File: config.mk
export PLATFORM = asap7
export DESIGN_NAME = ps2_key_decoder_flat
export DESIGN_NICKNAME = d
export VERILOG_FILES = /design/src/rtl/ps2_key_decoder_if.sv /design/src/rtl/ps2_key_decoder.sv /design/src/flat_wrapper.sv
export SDC_FILE = /design/constraint.sdc
export NUM_CORES = 1
export LEC_CHECK = 0
export ABC_AREA = 0
export BUFFER_PORTS_ARGS = -buffer_cell BUFx2_ASAP7_75t_R
export CAP_MARGIN = 20
export CORE_ASPECT_RATIO = 0.9
export CORE_UTILIZATION = 35
export CORNER = TC
export CTS_BUF_LIST = BUFx2_ASAP7_75t_R BUFx4_ASAP7_75t_R BUFx8_ASAP7_75t_R
export DETAILED_ROUTE_END_ITERATION = 8
export PLACE_DENSITY_LB_ADDON = 0.05
export SYNTH_ARGS = -nofsm -noshare
export SYNTH_HDL_FRONTEND = slang
export SYNTH_SLANG_ARGS = --single-unit
export TNS_END_PERCENT = 50
File: constraint.sdc
# times in ps, capacitances in fF
create_clock -name i_clock -period 300 [get_ports i_clock]
set_clock_uncertainty 20 [all_clocks]
set_input_delay 15 -clock i_clock [delete_from_list [all_inputs] [get_ports i_clock]]
set_output_delay 15 -clock i_clock [all_outputs]
set_load 5 [all_outputs]
File: src/rtl/ps2_key_decoder_if.sv
// PS/2 line inputs and decoded key outputs shared between the keyboard front end and the game control FSM.
interface ps2_key_decoder_if;
    logic       i_ps2_clk;
    logic       i_ps2_dat;
    logic [7:0] o_key;
    logic       o_key_ext;
    logic       o_key_press;
    logic       o_key_release;
    logic       o_frame_err;

    modport master (
        output i_ps2_clk, i_ps2_dat,
        input  o_key, o_key_ext, o_key_press, o_key_release, o_frame_err
    );

    modport slave (
        input  i_ps2_clk, i_ps2_dat,
        output o_key, o_key_ext, o_key_press, o_key_release, o_frame_err
    );
endinterface

File: src/rtl/ps2_key_decoder.sv
// PS/2 keyboard receiver: conditions the raw lines, frames 11-bit words, checks them,
// and turns make/break/E0 sequences into a held-key code with press/release pulses.
module ps2_key_decoder #(
    parameter int FILTER_LEN = 8,
    parameter int TIMEOUT    = 100000,
    parameter int CNT_W      = 17
) (
    input  logic               i_clock,
    input  logic               i_reset,
    ps2_key_decoder_if.slave   bus
);
    localparam int FW = $clog2(FILTER_LEN + 1);

    localparam logic [1:0] S_IDLE   = 2'd0;
    localparam logic [1:0] S_DATA   = 2'd1;
    localparam logic [1:0] S_PARITY = 2'd2;
    localparam logic [1:0] S_STOP   = 2'd3;

    localparam logic [CNT_W-1:0] TO_MAX = CNT_W'(TIMEOUT);

    logic          r_clk_s1, r_clk_s2, r_dat_s1, r_dat_s2;
    logic          r_filt_clk, r_filt_prev;
    logic [FW-1:0] r_filt_cnt;
    logic          w_fall;

    logic [1:0]       r_state;
    logic [2:0]       r_bitcnt;
    logic [7:0]       r_shift;
    logic             r_parity;
    logic [CNT_W-1:0] r_to_cnt;
    logic             r_byte_rdy;
    logic             r_frame_err;

    logic [7:0] r_key;
    logic       r_key_ext, r_held, r_ext_pend, r_brk_pend;
    logic       r_key_press, r_key_release;
    logic       w_match;

    // Filtered clock follows the synced line only after FILTER_LEN consecutive differing samples.
    always_ff @(posedge i_clock) begin
        if (i_reset) begin
            r_clk_s1    <= 1'b1;
            r_clk_s2    <= 1'b1;
            r_dat_s1    <= 1'b1;
            r_dat_s2    <= 1'b1;
            r_filt_clk  <= 1'b1;
            r_filt_prev <= 1'b1;
            r_filt_cnt  <= '0;
        end else begin
            r_clk_s1    <= bus.i_ps2_clk;
            r_clk_s2    <= r_clk_s1;
            r_dat_s1    <= bus.i_ps2_dat;
            r_dat_s2    <= r_dat_s1;
            r_filt_prev <= r_filt_clk;
            if (r_clk_s2 == r_filt_clk) begin
                r_filt_cnt <= '0;
            end else if (r_filt_cnt == FW'(FILTER_LEN - 1)) begin
                r_filt_clk <= r_clk_s2;
                r_filt_cnt <= '0;
            end else begin
                r_filt_cnt <= r_filt_cnt + 1'b1;
            end
        end
    end

    assign w_fall = r_filt_prev & ~r_filt_clk;

    always_ff @(posedge i_clock) begin
        if (i_reset) begin
            r_state     <= S_IDLE;
            r_bitcnt    <= '0;
            r_shift     <= '0;
            r_parity    <= 1'b0;
            r_to_cnt    <= '0;
            r_byte_rdy  <= 1'b0;
            r_frame_err <= 1'b0;
        end else begin
            r_byte_rdy  <= 1'b0;
            r_frame_err <= 1'b0;

            if (r_state == S_IDLE || w_fall)
                r_to_cnt <= '0;
            else if (r_to_cnt != TO_MAX)
                r_to_cnt <= r_to_cnt + 1'b1;

            if (r_state != S_IDLE && r_to_cnt == TO_MAX) begin
                r_state     <= S_IDLE;
                r_frame_err <= 1'b1;
            end else if (w_fall) begin
                case (r_state)
                    S_IDLE: begin
                        if (!r_dat_s2) begin
                            r_state  <= S_DATA;
                            r_bitcnt <= '0;
                        end
                    end
                    S_DATA: begin
                        r_shift  <= {r_dat_s2, r_shift[7:1]};
                        r_bitcnt <= r_bitcnt + 1'b1;
                        if (r_bitcnt == 3'd7)
                            r_state <= S_PARITY;
                    end
                    S_PARITY: begin
                        r_parity <= r_dat_s2;
                        r_state  <= S_STOP;
                    end
                    default: begin
                        if (r_dat_s2 && (^r_shift ^ r_parity))
                            r_byte_rdy <= 1'b1;
                        else
                            r_frame_err <= 1'b1;
                        r_state <= S_IDLE;
                    end
                endcase
            end
        end
    end

    // r_held distinguishes "no key" from a held code 00.
    assign w_match = r_held && (r_key == r_shift) && (r_key_ext == r_ext_pend);

    always_ff @(posedge i_clock) begin
        if (i_reset) begin
            r_key         <= '0;
            r_key_ext     <= 1'b0;
            r_held        <= 1'b0;
            r_ext_pend    <= 1'b0;
            r_brk_pend    <= 1'b0;
            r_key_press   <= 1'b0;
            r_key_release <= 1'b0;
        end else begin
            r_key_press   <= 1'b0;
            r_key_release <= 1'b0;
            if (r_frame_err) begin
                r_ext_pend <= 1'b0;
                r_brk_pend <= 1'b0;
            end else if (r_byte_rdy) begin
                if (r_shift == 8'hE0) begin
                    r_ext_pend <= 1'b1;
                end else if (r_shift == 8'hF0) begin
                    r_brk_pend <= 1'b1;
                end else begin
                    r_ext_pend <= 1'b0;
                    r_brk_pend <= 1'b0;
                    if (r_brk_pend) begin
                        if (w_match) begin
                            r_key         <= '0;
                            r_key_ext     <= 1'b0;
                            r_held        <= 1'b0;
                            r_key_release <= 1'b1;
                        end
                    end else if (!w_match) begin
                        r_key       <= r_shift;
                        r_key_ext   <= r_ext_pend;
                        r_held      <= 1'b1;
                        r_key_press <= 1'b1;
                    end
                end
            end
        end
    end

    assign bus.o_key         = r_key;
    assign bus.o_key_ext     = r_key_ext;
    assign bus.o_key_press   = r_key_press;
    assign bus.o_key_release = r_key_release;
    assign bus.o_frame_err   = r_frame_err;
endmodule
File: src/flat_wrapper.sv
// flat-port wrapper written by rule: the top's interface ports become plain ports
module ps2_key_decoder_flat 
#(
    parameter int FILTER_LEN = 8,
    parameter int TIMEOUT    = 100000,
    parameter int CNT_W      = 17
)
  (i_clock, i_reset, bus_i_ps2_clk, bus_i_ps2_dat, bus_o_key, bus_o_key_ext, bus_o_key_press, bus_o_key_release, bus_o_frame_err);
  ps2_key_decoder_if bus_i ();
  input  logic i_clock;
  input  logic i_reset;
  input wire logic [$bits(bus_i.i_ps2_clk)-1:0] bus_i_ps2_clk;
  input wire logic [$bits(bus_i.i_ps2_dat)-1:0] bus_i_ps2_dat;
  output wire logic [$bits(bus_i.o_key)-1:0] bus_o_key;
  output wire logic [$bits(bus_i.o_key_ext)-1:0] bus_o_key_ext;
  output wire logic [$bits(bus_i.o_key_press)-1:0] bus_o_key_press;
  output wire logic [$bits(bus_i.o_key_release)-1:0] bus_o_key_release;
  output wire logic [$bits(bus_i.o_frame_err)-1:0] bus_o_frame_err;
  assign bus_i.i_ps2_clk = bus_i_ps2_clk;
  assign bus_i.i_ps2_dat = bus_i_ps2_dat;
  assign bus_o_key = bus_i.o_key;
  assign bus_o_key_ext = bus_i.o_key_ext;
  assign bus_o_key_press = bus_i.o_key_press;
  assign bus_o_key_release = bus_i.o_key_release;
  assign bus_o_frame_err = bus_i.o_frame_err;
  ps2_key_decoder #(.FILTER_LEN(FILTER_LEN), .TIMEOUT(TIMEOUT), .CNT_W(CNT_W)) u_core (.i_clock(i_clock), .i_reset(i_reset), .bus(bus_i));
endmodule
### Yosys cells after proc, flatten, opt, wreduce, memory -nomap -nowiden

Cells that the tools add are included.

| storage, ports and cells | value |
|---|---|
| bits in registers | 57 |
| output and inout bits | 12 |
| word-level logic and storage cells | 99 |

| cells by class | value |
|---|---|
| $add $sub $neg | 3 |
| eq/ne operators | 16 |
| multiplexer cells | 23 |
| bitwise logic cells | 11 |
| reduce and logical (&&, ||, !) cells | 25 |

Operators by type and width:

| kind | count |
|---|---|
| 8-bit two-way mux | 3 |
| 6-bit OR reduction | 3 |
| 17-bit by 1-bit adder with 17-bit output (second input constant) | 1 |
| 17-bit equality test (second input constant) | 1 |
| 17-bit inequality test (second input constant) | 1 |
| 8-bit equality test (second input constant) | 2 |
| 1-bit two-way mux | 15 |
| 1-bit inverter | 9 |
| 3-bit AND reduction | 3 |
| 8-bit equality test | 1 |
| 8-bit XOR reduction | 1 |
| 2-bit by 1-bit inequality test with 1-bit output (second input constant) | 3 |
| 2-bit one-hot mux with 3 select lines | 1 |
| 3-bit one-hot mux with 2 select lines | 1 |
| 2-bit AND reduction | 3 |
| 6-bit AND reduction | 1 |
| 2-bit OR reduction | 3 |
| 3-bit OR reduction | 2 |
| 4-bit by 1-bit adder with 4-bit output (second input constant) | 1 |
| 4-bit by 3-bit equality test with 1-bit output (second input constant) | 1 |
| 1-bit logical AND | 4 |
| 2-bit two-way mux | 2 |
| 2-bit inequality test (second input constant) | 2 |
| 4-bit AND reduction | 1 |
| other kinds (11) | 13 |

### Longest topological paths before layout

Gate-level depths: netlist of run 1.

| logic depth | value |
|---|---|
| word-level depth | 7 |
| gate-level depth with buffers | 6 |
| mapped depth without buffers | 5 |

### Worst setup path after synthesis of run 1

Ideal clock, no wire load.

| path | value |
|---|---|
| path type | register to register |
| start point | register u_core.r_to_cnt[0] |
| end point | register u_core.r_to_cnt[14] |
| library setup time | 17.5 ps |
| arrival time | 291.5 ps |
| data required time | 262.5 ps |
| slack | -29.0 ps |
| stages on the path, launching flop included | 7 |
| buffers on the path | 1 |
| path through | DFFHQNx1 OR5x1 OR5x1 BUFx3 OR3x1 XOR2x2 AND2x2 |

| on the way | value |
|---|---|
| longest elaborated chain between the ends | 1 |
| elaborated cells on any way between the ends | 2 |
| those cells by class | 1 x add/sub; 1 x eq/ne |

RTL lines:

| what | RTL line | RTL |
|---|---|---|
| start, declared | ps2_key_decoder.sv:30 | `logic [CNT_W-1:0] r_to_cnt;` |
| start signal, assigned | ps2_key_decoder.sv:84 | `r_to_cnt <= r_to_cnt + 1'b1;` |
| 17-bit by 1-bit adder with 17-bit output or 17-bit inequality test (tied branches) | ps2_key_decoder.sv:84, ps2_key_decoder.sv:83 |  |

Several ways; a longest one is shown, not always the timed one.
A chain may end at the register's enable or synchronous reset.

### Worst setup path in the final report of run 1

| path | value |
|---|---|
| start point | register u_core.r_to_cnt[4] |
| end point | register u_core.r_to_cnt[11] |

The elaborated chain is that of the path after synthesis.

==> results by group, run 1 <==
Critical path
  – Reg2Reg Depth: 6
  – Worst EP required: 329 ps
  – R2r endpoint: u_core.r_to_cnt[11]$_SDFFE_PP0P_
  – Crit end category: flip-flop
  – CP startpoint kind: flip-flop
  – RR Startpoint: u_core.r_to_cnt[4]$_SDFFE_PP0P_
  – Setup CP Type: flip-flop to flip-flop
  – R2R Setup Slk: -1 ps
  – Crit Path Max Fanout: 6
  – CP arrival: 331 ps

Yosys
  – Syn Std Cell Area: 42.82 µm²
  – FF+latch count, synth: 57
  – Area leader, netlist: DFFHQNx1
  – Avg Inst Size Synth: 0.1294 µm²
  – Synthesized Nets: 335
  – Area share of the leading cell type in the synthesized netlist: 38.82%
  – Synth Instances: 331
  – Top cells by area, synth: DFFHQNx1, OR3x1, AND3x1
  – Sequential area share after synthesis: 38.82%
  – Post-synth cell types: 27
  – Syn. warnings: 1

Route
  – DR pass1 iterations: 4
  – Length of routed wiring on M2: 370 µm
  – Routed Antenna Nets: 0
  – 1st-iter DRT viols: 44
  – Total wire length: 821 µm
  – WL M3: 386 µm
  – Highest routing layer actually used: M5
  – WL M4: 47 µm
  – DRC: 0
  – DR vias/cell: 6.528
  – Via count: 3003
  – Routed length per instance: 1.785 µm

Global route
  – All-Layer GR Usage: 6.460%
  – Pin count of the biggest net entering global routing: 25
  – First-pass GRT wire length: 1349 µm
  – Vias in the first global route: 2857
  – GRT Residual Overflow: 0

Worst hold path
  – Hold Path Sink: u_core.r_dat_s1$_SDFF_PP1_
  – Hold path depth: 5
  – Hold crit path type: primary input to flip-flop
  – Hold wc startpoint: bus_i_ps2_dat

Timing
  – Setup ws final: -1.300 ps
  – Final TNS setup: -1.300 ps
  – Final worst path period share: 100.4%
  – Slew Limit Fails: 0
  – Final hold viol count: 0
  – Final min period: 301.3 ps
  – Worst Tran Pin Value: 82.35 ps
  – Fmax: 3.319 GHz
  – Endpoints failing setup: 1
  – RSZ-0062 raised after global routing: yes
  – Slew headroom: 74.27%

CTS
  – Root Buffer: BUFx4
  – Reg clk slew, reported paths: 20 ps
  – Worst-Skew Late Latency: 62 ps
  – Clk buf depth: 2
  – CTS sink cnt: 57
  – TritonCTS clock tree: done
  – H-tree depth: 3
  – TritonCTS Buffers: 9

Pwr
  – Flop pwr share: 55.6%
  – Total power: 0.0004071 W
  – Peak supply drop: 0.002144 V
  – Switch Pwr: 0.00009345 W
  – Switch share: 22.95%
  – Internal: 0.0003136 W
  – Clock power frac: 40.5%
  – Pwr dens: 8139 nW/µm²
  – Logic pwr share: 4.0%
  – P_leak: 51.68 nW

Die
  – IO Pins: 16
  – Die span in y: 12.49 µm
  – Initial core utilization: 35.95%
  – Site Rows: 38
  – Die area: 170.6 µm²
  – Core Area: 119.1 µm²
  – Die Width: 13.66 µm

Layout
  – Final-layout fill cell count: 627
  – ANT cells: 0
  – Syn-to-layout area delta: 16.82%
  – Reg area: 16.62 µm²
  – Post-layout instance count excluding filler cells: 460
  – Fin util: 42.00%
  – # nets final: 384
  – Multi-input logic area: 23.52 µm²
  – Fraction of layout cells with a size suffix above 1: 33.07%

Placement
  – Port bufs: 15
  – Placed Cells incl. Taps: 436
  – Post-DP HPWL: 587.2 µm
  – Final GP Congestion: 0.5298

Status
  – Status: finished with violations
  – Violated checks: negative setup slack

Run
  – Maxcap violations: 0
layout by cell type, fill, tap and decap left out, types with 3 or more instances in the layout:
cell / Yosys / layout
INVx1: 34 / 34
AND3x1: 31 / 31
OR3x1: 34 / 34
AND5x1: 4 / 4
NAND2x1: 21 / 21
NOR2x1: 10 / 9
AND4x1: 21 / 21
OR5x1: 10 / 10
XNOR2x2: 16 / 16
AOI211x1: 3 / 3
BUFx4: 0 / 9
OA21x2: 6 / 6
AOI21x1: 12 / 12
XOR2x2: 6 / 6
BUFx6f: 0 / 3
AND2x2: 8 / 8
OR4x1: 9 / 9
OA211x2: 9 / 9
OR2x2: 9 / 9
BUFx3: 1 / 29
OAI21x1: 5 / 5
DFFHQNx1: 57 / 57
AO21x1: 4 / 4
BUFx2: 16 / 24
sequential cells by signal, indices dropped and copies added, names as in the netlist:
signal,count
u_core.r_filt_prev,1
u_core.r_filt_clk,1
u_core.r_state,2
u_core.bus.o_frame_err,1
u_core.r_parity,1
u_core.bus.o_key,8
u_core.r_brk_pend,1
u_core.r_dat_s2,1
u_core.bus.o_key_release,1
u_core.r_shift,8
u_core.r_byte_rdy,1
u_core.r_to_cnt,17
u_core.r_dat_s1,1
u_core.bus.o_key_press,1
u_core.r_clk_s2,1
u_core.r_held,1
u_core.r_filt_cnt,4
u_core.r_clk_s1,1
u_core.bus.o_key_ext,1
u_core.r_ext_pend,1
u_core.r_bitcnt,3
cell usage after synthesis:
library cell	instances
AND2x2	8
AND2x4	1
AND3x1	31
AND4x1	21
AND5x1	4
AO21x1	4
AO31x2	1
AO32x1	1
AOI211x1	3
AOI21x1	12
BUFx2	16
BUFx3	1
DFFHQNx1	57
INVx1	34
NAND2x1	21
NAND3x1	1
NOR2x1	10
OA211x2	9
OA21x2	6
OAI21x1	5
OR2x2	9
OR3x1	34
OR4x1	9
OR5x1	10
XNOR2x1	1
XNOR2x2	16
XOR2x2	6
cell type report:
class | instances | area share, %
inverters | 34 | 2.973
multi-input cells | 223 | 47.01
flip-flops and latches | 57 | 33.23
repair buffers | 55 | 9.298
clock buffers | 12 | 2.681
clock inverters | 3 | 0.3789
well taps | 76 | 4.430
repair_timing:
| action | CTS | global route |
|---|---|---|
| hold endpoints to repair | 4 | 0 |
| endpoints found under the setup margin | 1 | 10 |
| pin swaps | 0 | 1 |
| setup buffers | 0 | 1 |
| resized for setup | 0 | 3 |
| hold buffers | 8 | 0 |
| cloned | 0 | 0 |
kinds of logic after synthesis:
| logic type | after synthesis | share of synthesized area [%] |
|---|---|---|
| flops | 57 | 38.82 |
| compound gates | 41 | 11.37 |
| simple gates | 159 | 34.76 |
| xor+xnor | 23 | 8.648 |
| buf+inv | 51 | 6.401 |
metal layers:
layer	track usage, %	up-vias
M6	0	0
M1	-	1264
M4	3.059	15
M7	0	-
M3	12.30	83
M2	14.43	1641
M5	1.875	0
power by group through the flow:
stage / Sequential (W) / Clock (W) / Combinational [W]
finish: 0.000226 / 0.000165 / 0.0000162
global route: 0.000226 / 0.000177 / 0.0000173
CTS: 0.000226 / 0.000170 / 0.0000164
detailed placement: 0.000235 / 0 / 0.0000147
global placement: 0.000235 / 0 / 0.0000147
floorplan: 0.000235 / 0 / 0.0000111
how the worst max path moves through the flow:
stage,startpoint,to,depth (start not counted)
final,u_core.r_to_cnt[4]$_SDFFE_PP0P_,u_core.r_to_cnt[11]$_SDFFE_PP0P_,6
after global routing,u_core.r_to_cnt[3]$_SDFFE_PP0P_,u_core.r_to_cnt[11]$_SDFFE_PP0P_,6
after CTS,u_core.r_to_cnt[4]$_SDFFE_PP0P_,u_core.r_to_cnt[11]$_SDFFE_PP0P_,6
after detailed placement,u_core.r_to_cnt[4]$_SDFFE_PP0P_,u_core.r_to_cnt[11]$_SDFFE_PP0P_,6
after global placement,u_core.r_to_cnt[4]$_SDFFE_PP0P_,u_core.r_to_cnt[11]$_SDFFE_PP0P_,6
after floorplan,u_core.r_to_cnt[0]$_SDFFE_PP0P_,u_core.r_to_cnt[14]$_SDFFE_PP0P_,6
worst max-delay path, stage by stage, from the launching register on:
cell and delay [ps]:
DFFHQNx1 54, OR5x1 53, OR5x1 58, BUFx3 31, OR3x1 34, NAND2x1 12, AND3x1 24
metrics by stage:
step | setup WS, ps | hold WS, ps | area [µm²]
6_report | -1.300 | 5.667 | 50.02
5_1_grt | -6.823 | 1.196 | 50.02
4_1_cts | -0.3548 | 1.750 | 49.82
3_5_place_dp | -1.960 | 21.42 | 47.71
3_3_place_gp | 0.6815 | 21.40 | 47.71
2_1_floorplan | -23.52 | 5.124 | 42.82
(Power assumes the default switching activity.)
==> run 2, diff against run 1 <==
- clock period: 300 -> 245 ps (I/O delays scaled with it)
==> results by group, run 2 (synthesized netlist as in run 1, its figures left out) <==
Status
  – Status: finished with violations
  – Violated checks: negative setup slack

Layout
  – Final-layout fill cell count: 621 (-0.96%)
  – Syn-to-layout area delta: 29.08%
  – Commonest cells after routing, fill and taps aside: BUFx3, DFFHQNx1, OR3x1
  – Largest reg by FF count: u_core.r_to_cnt
  – ANT cells: 0 (unchanged)
  – Max reg flops: 17 (unchanged)
  – Most common cell after layout, fill and taps aside: BUFx3
  – Post-layout instance count excluding filler cells: 507 (+10%)
  – # nets final: 430 (+12%)
  – Fraction of layout cells with a size suffix above 1: 42.23% (+9.2 points)

Route
  – WL M3: 416 µm (+7.8%)
  – Routed Antenna Nets: 0 (unchanged)
  – WL M4: 51 µm (+8.5%)
  – Via count: 3299 (+9.9%)
  – DR vias/cell: 6.507 (-0.33%)
  – Length of routed wiring on M2: 437 µm (+18%)
  – Total wire length: 925 µm (+13%)
  – DR pass1 iterations: 3 (-1)
  – DRC: 0 (unchanged)
  – Routed length per instance: 1.824 µm (+2.2%)
  – 1st-iter DRT viols: 59 (+34%)

CTS
  – TritonCTS Buffers: 9 (unchanged)
  – Reg clk slew, reported paths: 22 ps (+2 ps)
  – CTS sink cnt: 57 (unchanged)
  – H-tree depth: 3 (unchanged)
  – Worst-Skew Late Latency: 63 ps (about the same)
  – Clk buf depth: 2 (unchanged)
  – TritonCTS clock tree: done
  – Root Buffer: BUFx4

Timing
  – Worst Tran Pin Value: 76.27 ps (-6.085 ps)
  – Final worst path period share: 123.3% (+23 points)
  – Worst hold slack: 16.90 ps (+11.23 ps)
  – Final TNS setup: -1198 ps (-1197 ps)
  – Final hold viol count: 0 (unchanged)
  – Setup ws final: -57.20 ps (-55.90 ps)
  – Fmax: 3.309 GHz (-0.30%)
  – Slew Limit Fails: 0 (unchanged)
  – Final min period: 302.2 ps (+0.8986 ps)
  – Slew headroom: 76.17% (+1.9 points)
  – RSZ-0062 raised after global routing: yes
  – Endpoints failing setup: 42 (+41)

Die
  – Site Rows: 38 (unchanged)
  – Initial core utilization: 35.95% (unchanged)
  – Core Area: 119.1 µm² (unchanged)
  – IO Pins: 16 (unchanged)
  – Die area: 170.6 µm² (unchanged)
  – Die span in y: 12.49 µm (unchanged)
  – Die Width: 13.66 µm (unchanged)

Critical path
  – CP arrival: 334 ps (+4 ps)
  – Setup CP Type: flip-flop to flip-flop
  – RR Startpoint: u_core.r_to_cnt[4]$_SDFFE_PP0P_
  – Crit end category: flip-flop
  – CP startpoint kind: flip-flop
  – Setup crit start: u_core.r_to_cnt[4]$_SDFFE_PP0P_
  – Crit Path Max Fanout: 8 (+2)
  – Worst EP required: 277 ps (-52 ps)

Worst hold path
  – Hold crit path type: primary input to flip-flop
  – Hold wc startpoint: i_reset

Global route
  – GRT Residual Overflow: 0 (unchanged)
  – First-pass GRT wire length: 1495 µm (+11%)
  – All-Layer GR Usage: 7.179% (+0.72 points)
  – Pin count of the biggest net entering global routing: 20 (-20%)
  – Vias in the first global route: 3088 (+8.1%)

Pwr
  – Peak supply drop: 0.002972 V (+39%)
  – Pwr dens: 9207 nW/µm² (+13%)
  – P_leak: 61.85 nW (+20%)
  – Total power: 0.0005089 W (+25%)

Placement
  – Post-DP HPWL: 633.8 µm (+7.9%)
  – Port bufs: 15 (unchanged)
  – Placed Cells incl. Taps: 467 (+7.1%)
  – Final GP Congestion: 0.5126 (-3.2%)

Run
  – Maxcap violations: 0 (unchanged)
run 2: cell count changes in the layout (fill, tap and decap cells not counted), moves of 3 or more:
cell / previous run / this run
BUFx3: 29 / 65
BUFx6f: 3 / 8
AND5x1: 4 / 1
AND5x2: 0 / 3
run 2: stage by stage:
stage	cell area [µm²]	setup slack (ps)	util (%)
CTS	54.82	-56.85	46.02
global route	55.27	-61.94	46.40
finish	55.27	-57.20	46.40
global placement	50.90	-55.44	42.73
floorplan	43.10	-78.52	-
detailed placement	50.90	-58.78	42.73
run 2: report_power, final:
part / internal, W / switching, W / total, W
clock network: 0.0000909 / 0.000118 / 0.000208
logic: 0.0000108 / 0.0000133 / 0.0000241
registers: 0.000275 / 0.00000106 / 0.000276
run 2: repair_timing:
item	in CTS	in global routing
resized for setup	7	6
hold buffers	11	0
setup endpoints to repair	40	43
gates cloned	4	0
setup buffers	8	2
endpoints found under the hold margin	16	0
pin swaps	27	23
run 2: layer usage:
| metal | global-route usage [%] | share of wire, % |
|---|---|---|
| M6 | 0 | 0 |
| M5 | 2.125 | 2.1 |
| M3 | 12.67 | 45 |
| M7 | 0 | 0 |
| M4 | 2.700 | 5.5 |
| M2 | 17.82 | 47 |
run 2: area by class of cell:
type,instances,area (µm²),share of cell area (%)
inverter,34,1.502,2.717
clock inverter,6,0.5103,0.9232
timing repair buffer,99,8.748,15.83
sequential,57,16.62,30.07
tap,76,2.216,4.009
multi-input combinational,225,24.58,44.47
clock buffer,10,1.094,1.978
run 2: path summary, 6_finish.rpt:
kind	endpoint	slack, ps	cells past startpoint
max reg2reg	u_core.r_to_cnt[14]$_SDFFE_PP0P_	-57	5
max	u_core.r_to_cnt[14]$_SDFFE_PP0P_	-57	5
min reg2reg	u_core.r_clk_s2$_SDFF_PP1_	26	1
min	u_core.r_bitcnt[2]$_SDFFE_PP0P_	17	6
run 2: worst max-delay path, cell delays in order, from the launching register on:
cell,delay [ps]
DFFHQNx1,55
OR5x1,53
OR5x2,63
OR3x1,44
XOR2x2,37
AND2x2,19
==> run 3, diff against run 2 <==
- REMOVE_ABC_BUFFERS: unset -> 1
==> results by group, run 3 (synthesized netlist as in run 1, its figures left out) <==
Status
  – Status: finished with violations
  – Violated checks: negative setup slack

Route
  – DRC: 0 (unchanged)
  – 1st-iter DRT viols: 40 (-32%)
  – Routed Antenna Nets: 0 (unchanged)
  – Length of routed wiring on M2: 423 µm (-3.2%)
  – Total wire length: 880 µm (-4.9%)
  – Routed length per instance: 1.732 µm (-5.1%)
  – DR pass1 iterations: 3 (unchanged)
  – WL M4: 44 µm (-14%)
  – WL M3: 398 µm (-4.3%)
  – Via count: 3250 (-1.5%)
  – DR vias/cell: 6.398 (-1.7%)
  – Highest routing layer actually used: M5

CTS
  – TritonCTS Buffers: 9 (unchanged)
  – CTS sink cnt: 57 (unchanged)
  – TritonCTS clock tree: done
  – Clk buf depth: 2 (unchanged)
  – Reg clk slew, reported paths: 20 ps (-2 ps)
  – H-tree depth: 3 (unchanged)
  – Root Buffer: BUFx4
  – Worst-Skew Late Latency: 61 ps (-2 ps)

Global route
  – GRT Residual Overflow: 0 (unchanged)
  – Vias in the first global route: 3048 (-1.3%)
  – First-pass GRT wire length: 1442 µm (-3.5%)
  – Pin count of the biggest net entering global routing: 28 (+40%)
  – All-Layer GR Usage: 6.898% (-0.28 points)

Layout
  – # nets final: 432 (+0.47%)
  – Fraction of layout cells with a size suffix above 1: 41.90% (-0.33 points)
  – Syn-to-layout area delta: 29.66%
  – ANT cells: 0 (unchanged)
  – Fin util: 46.61% (+0.21 points)
  – Multi-input logic area: 24.32 µm² (-1.1%)
  – Final-layout fill cell count: 609 (-1.9%)
  – Post-layout instance count excluding filler cells: 508 (+0.20%)
  – Finished Cell Area: 55.52 µm² (+0.45%)
  – Largest reg by FF count: u_core.r_to_cnt
  – Reg area: 16.62 µm² (unchanged)
  – Max reg flops: 17 (unchanged)
  – Commonest cells after routing, fill and taps aside: BUFx3, DFFHQNx1, INVx1, OR3x1
  – Most common cell after layout, fill and taps aside: BUFx3

Critical path
  – Setup crit start: u_core.r_to_cnt[0]$_SDFFE_PP0P_
  – Worst EP required: 274 ps (-3 ps)
  – CP startpoint kind: flip-flop
  – Critical-path top delay cell: OR5x2
  – RR Startpoint: u_core.r_to_cnt[0]$_SDFFE_PP0P_
  – Bufs and invs on worst path: 0 (unchanged)
  – Crit Path Max Fanout: 8 (unchanged)
  – Top delay family on crit path: simple AND/OR/NAND/NOR gates
  – CP arrival: 334 ps (about the same)
  – Setup CP Type: flip-flop to flip-flop
  – Crit-path cells: OR5x1, OR5x2, OR3x1, XOR2x2, AND2x2
  – Slowest stage delay, CP: 63 ps (about the same)
  – Crit end category: flip-flop

Placement
  – Final GP Congestion: 0.5232 (+2.1%)
  – DP Area: 50.24 µm² (-1.3%)
  – Port bufs: 15 (unchanged)
  – Post-DP HPWL: 589.2 µm (-7.0%)
  – Placed Cells incl. Taps: 463 (-0.86%)

Timing
  – Worst hold slack: 8.918 ps (-7.979 ps)
  – RSZ-0062 raised after global routing: yes
  – Worst Tran Pin Value: 78.47 ps (+2.200 ps)
  – Endpoints failing setup: 41 (-2.4%)
  – Final min period: 305.2 ps (+2.996 ps)
  – Setup ws final: -60.19 ps (-2.996 ps)
  – Final worst path period share: 124.6% (+1.2 points)
  – Final hold viol count: 0 (unchanged)
  – Slew Limit Fails: 0 (unchanged)
  – Slew headroom: 75.48% (-0.69 points)
  – Final TNS setup: -1250 ps (-51.86 ps)
  – Fmax: 3.277 GHz (-0.98%)

Pwr
  – Switch share: 22.01% (-3.9 points)
  – Flop pwr share: 55.8% (+1.5 points)
  – Switch Pwr: 0.0001095 W (-17%)
  – Clock power frac: 39.0% (-2.0 points)
  – Internal: 0.0003877 W (+2.9%)
  – P_leak: 63.78 nW (+3.1%)
  – Peak supply drop: 0.002928 V (-1.5%)
  – Pwr dens: 8957 nW/µm² (-2.7%)
  – Logic pwr share: 5.2% (+0.5 points)

Worst hold path
  – Hold crit path type: primary input to flip-flop
  – Hold wc startpoint: i_reset

Die
  – IO Pins: 16 (unchanged)
  – Die span in y: 12.49 µm (unchanged)
  – Die Width: 13.66 µm (unchanged)
  – Initial core utilization: 35.95% (unchanged)
  – Site Rows: 38 (unchanged)
  – Die area: 170.6 µm² (unchanged)
  – Core Area: 119.1 µm² (unchanged)

Run
  – Maxcap violations: 0 (unchanged)
[run 3: cell count changes in the layout (fill, tap and decap cells not counted), sizes merged]
cell and change:
BUF +8, AO31 -1, INV -6
[run 3: final cells by class]
class	count	share of cell area, %
multi-input combinational	224	43.80
sequential	57	29.94
timing repair buffer	102	16.96
tap	76	3.992
inverter	34	2.679
clock buffer	15	2.626
[run 3: timing repair]
action                                  in CTS  in global routing
endpoints found under the setup margin      40                 42
endpoints found under the hold margin       12                  2
setup buffers                               10                  7
pin swaps                                   40                 33
resized for setup                           22                  2
hold buffers                                 9                  2
cloned                                       3                  0
[run 3: final timing paths]
check	to	slack, ps	cells past startpoint
max	u_core.r_to_cnt[14]$_SDFFE_PP0P_	-60	5
min	u_core.r_bitcnt[2]$_SDFFE_PP0P_	9	6
max reg2reg	u_core.r_to_cnt[14]$_SDFFE_PP0P_	-60	5
min reg2reg	u_core.r_clk_s2$_SDFF_PP1_	26	1
[run 3: worst register-to-register path, delay by kind of cell, from the launching register on]
| kind | cells | stage delay [ps] |
|---|---|---|
| xor+xnor | 1 | 37 |
| simple gates | 4 | 179 |
| flops | 1 | 57 |
[run 3: per-layer routing]
| layer | vias to the layer above | track usage, % |
|---|---|---|
| M1 | 1361 | - |
| M5 | 0 | 1.650 |
| M3 | 91 | 12.43 |
| M7 | - | 0 |
| M4 | 17 | 3.106 |
| M2 | 1781 | 16.71 |
| M6 | 0 | 0 |
[run 3: metrics by stage]
stage | power (W) | worst slack, ps
floorplan | 0.0002970 | -87.79
global placement | 0.0003078 | -67.67
detailed placement | 0.0003076 | -70.88
CTS | 0.0005010 | -60.15
global route | 0.0005134 | -64.73
finish | 0.0004973 | -60.19
[run 3: power groups by stage]
stage	combinational [W]	sequential, W	clock, W
floorplan	0.00000934	0.000288	0
global placement	0.0000199	0.000288	0
detailed placement	0.0000198	0.000288	0
CTS	0.0000250	0.000277	0.000199
global route	0.0000273	0.000277	0.000209
finish	0.0000260	0.000277	0.000194
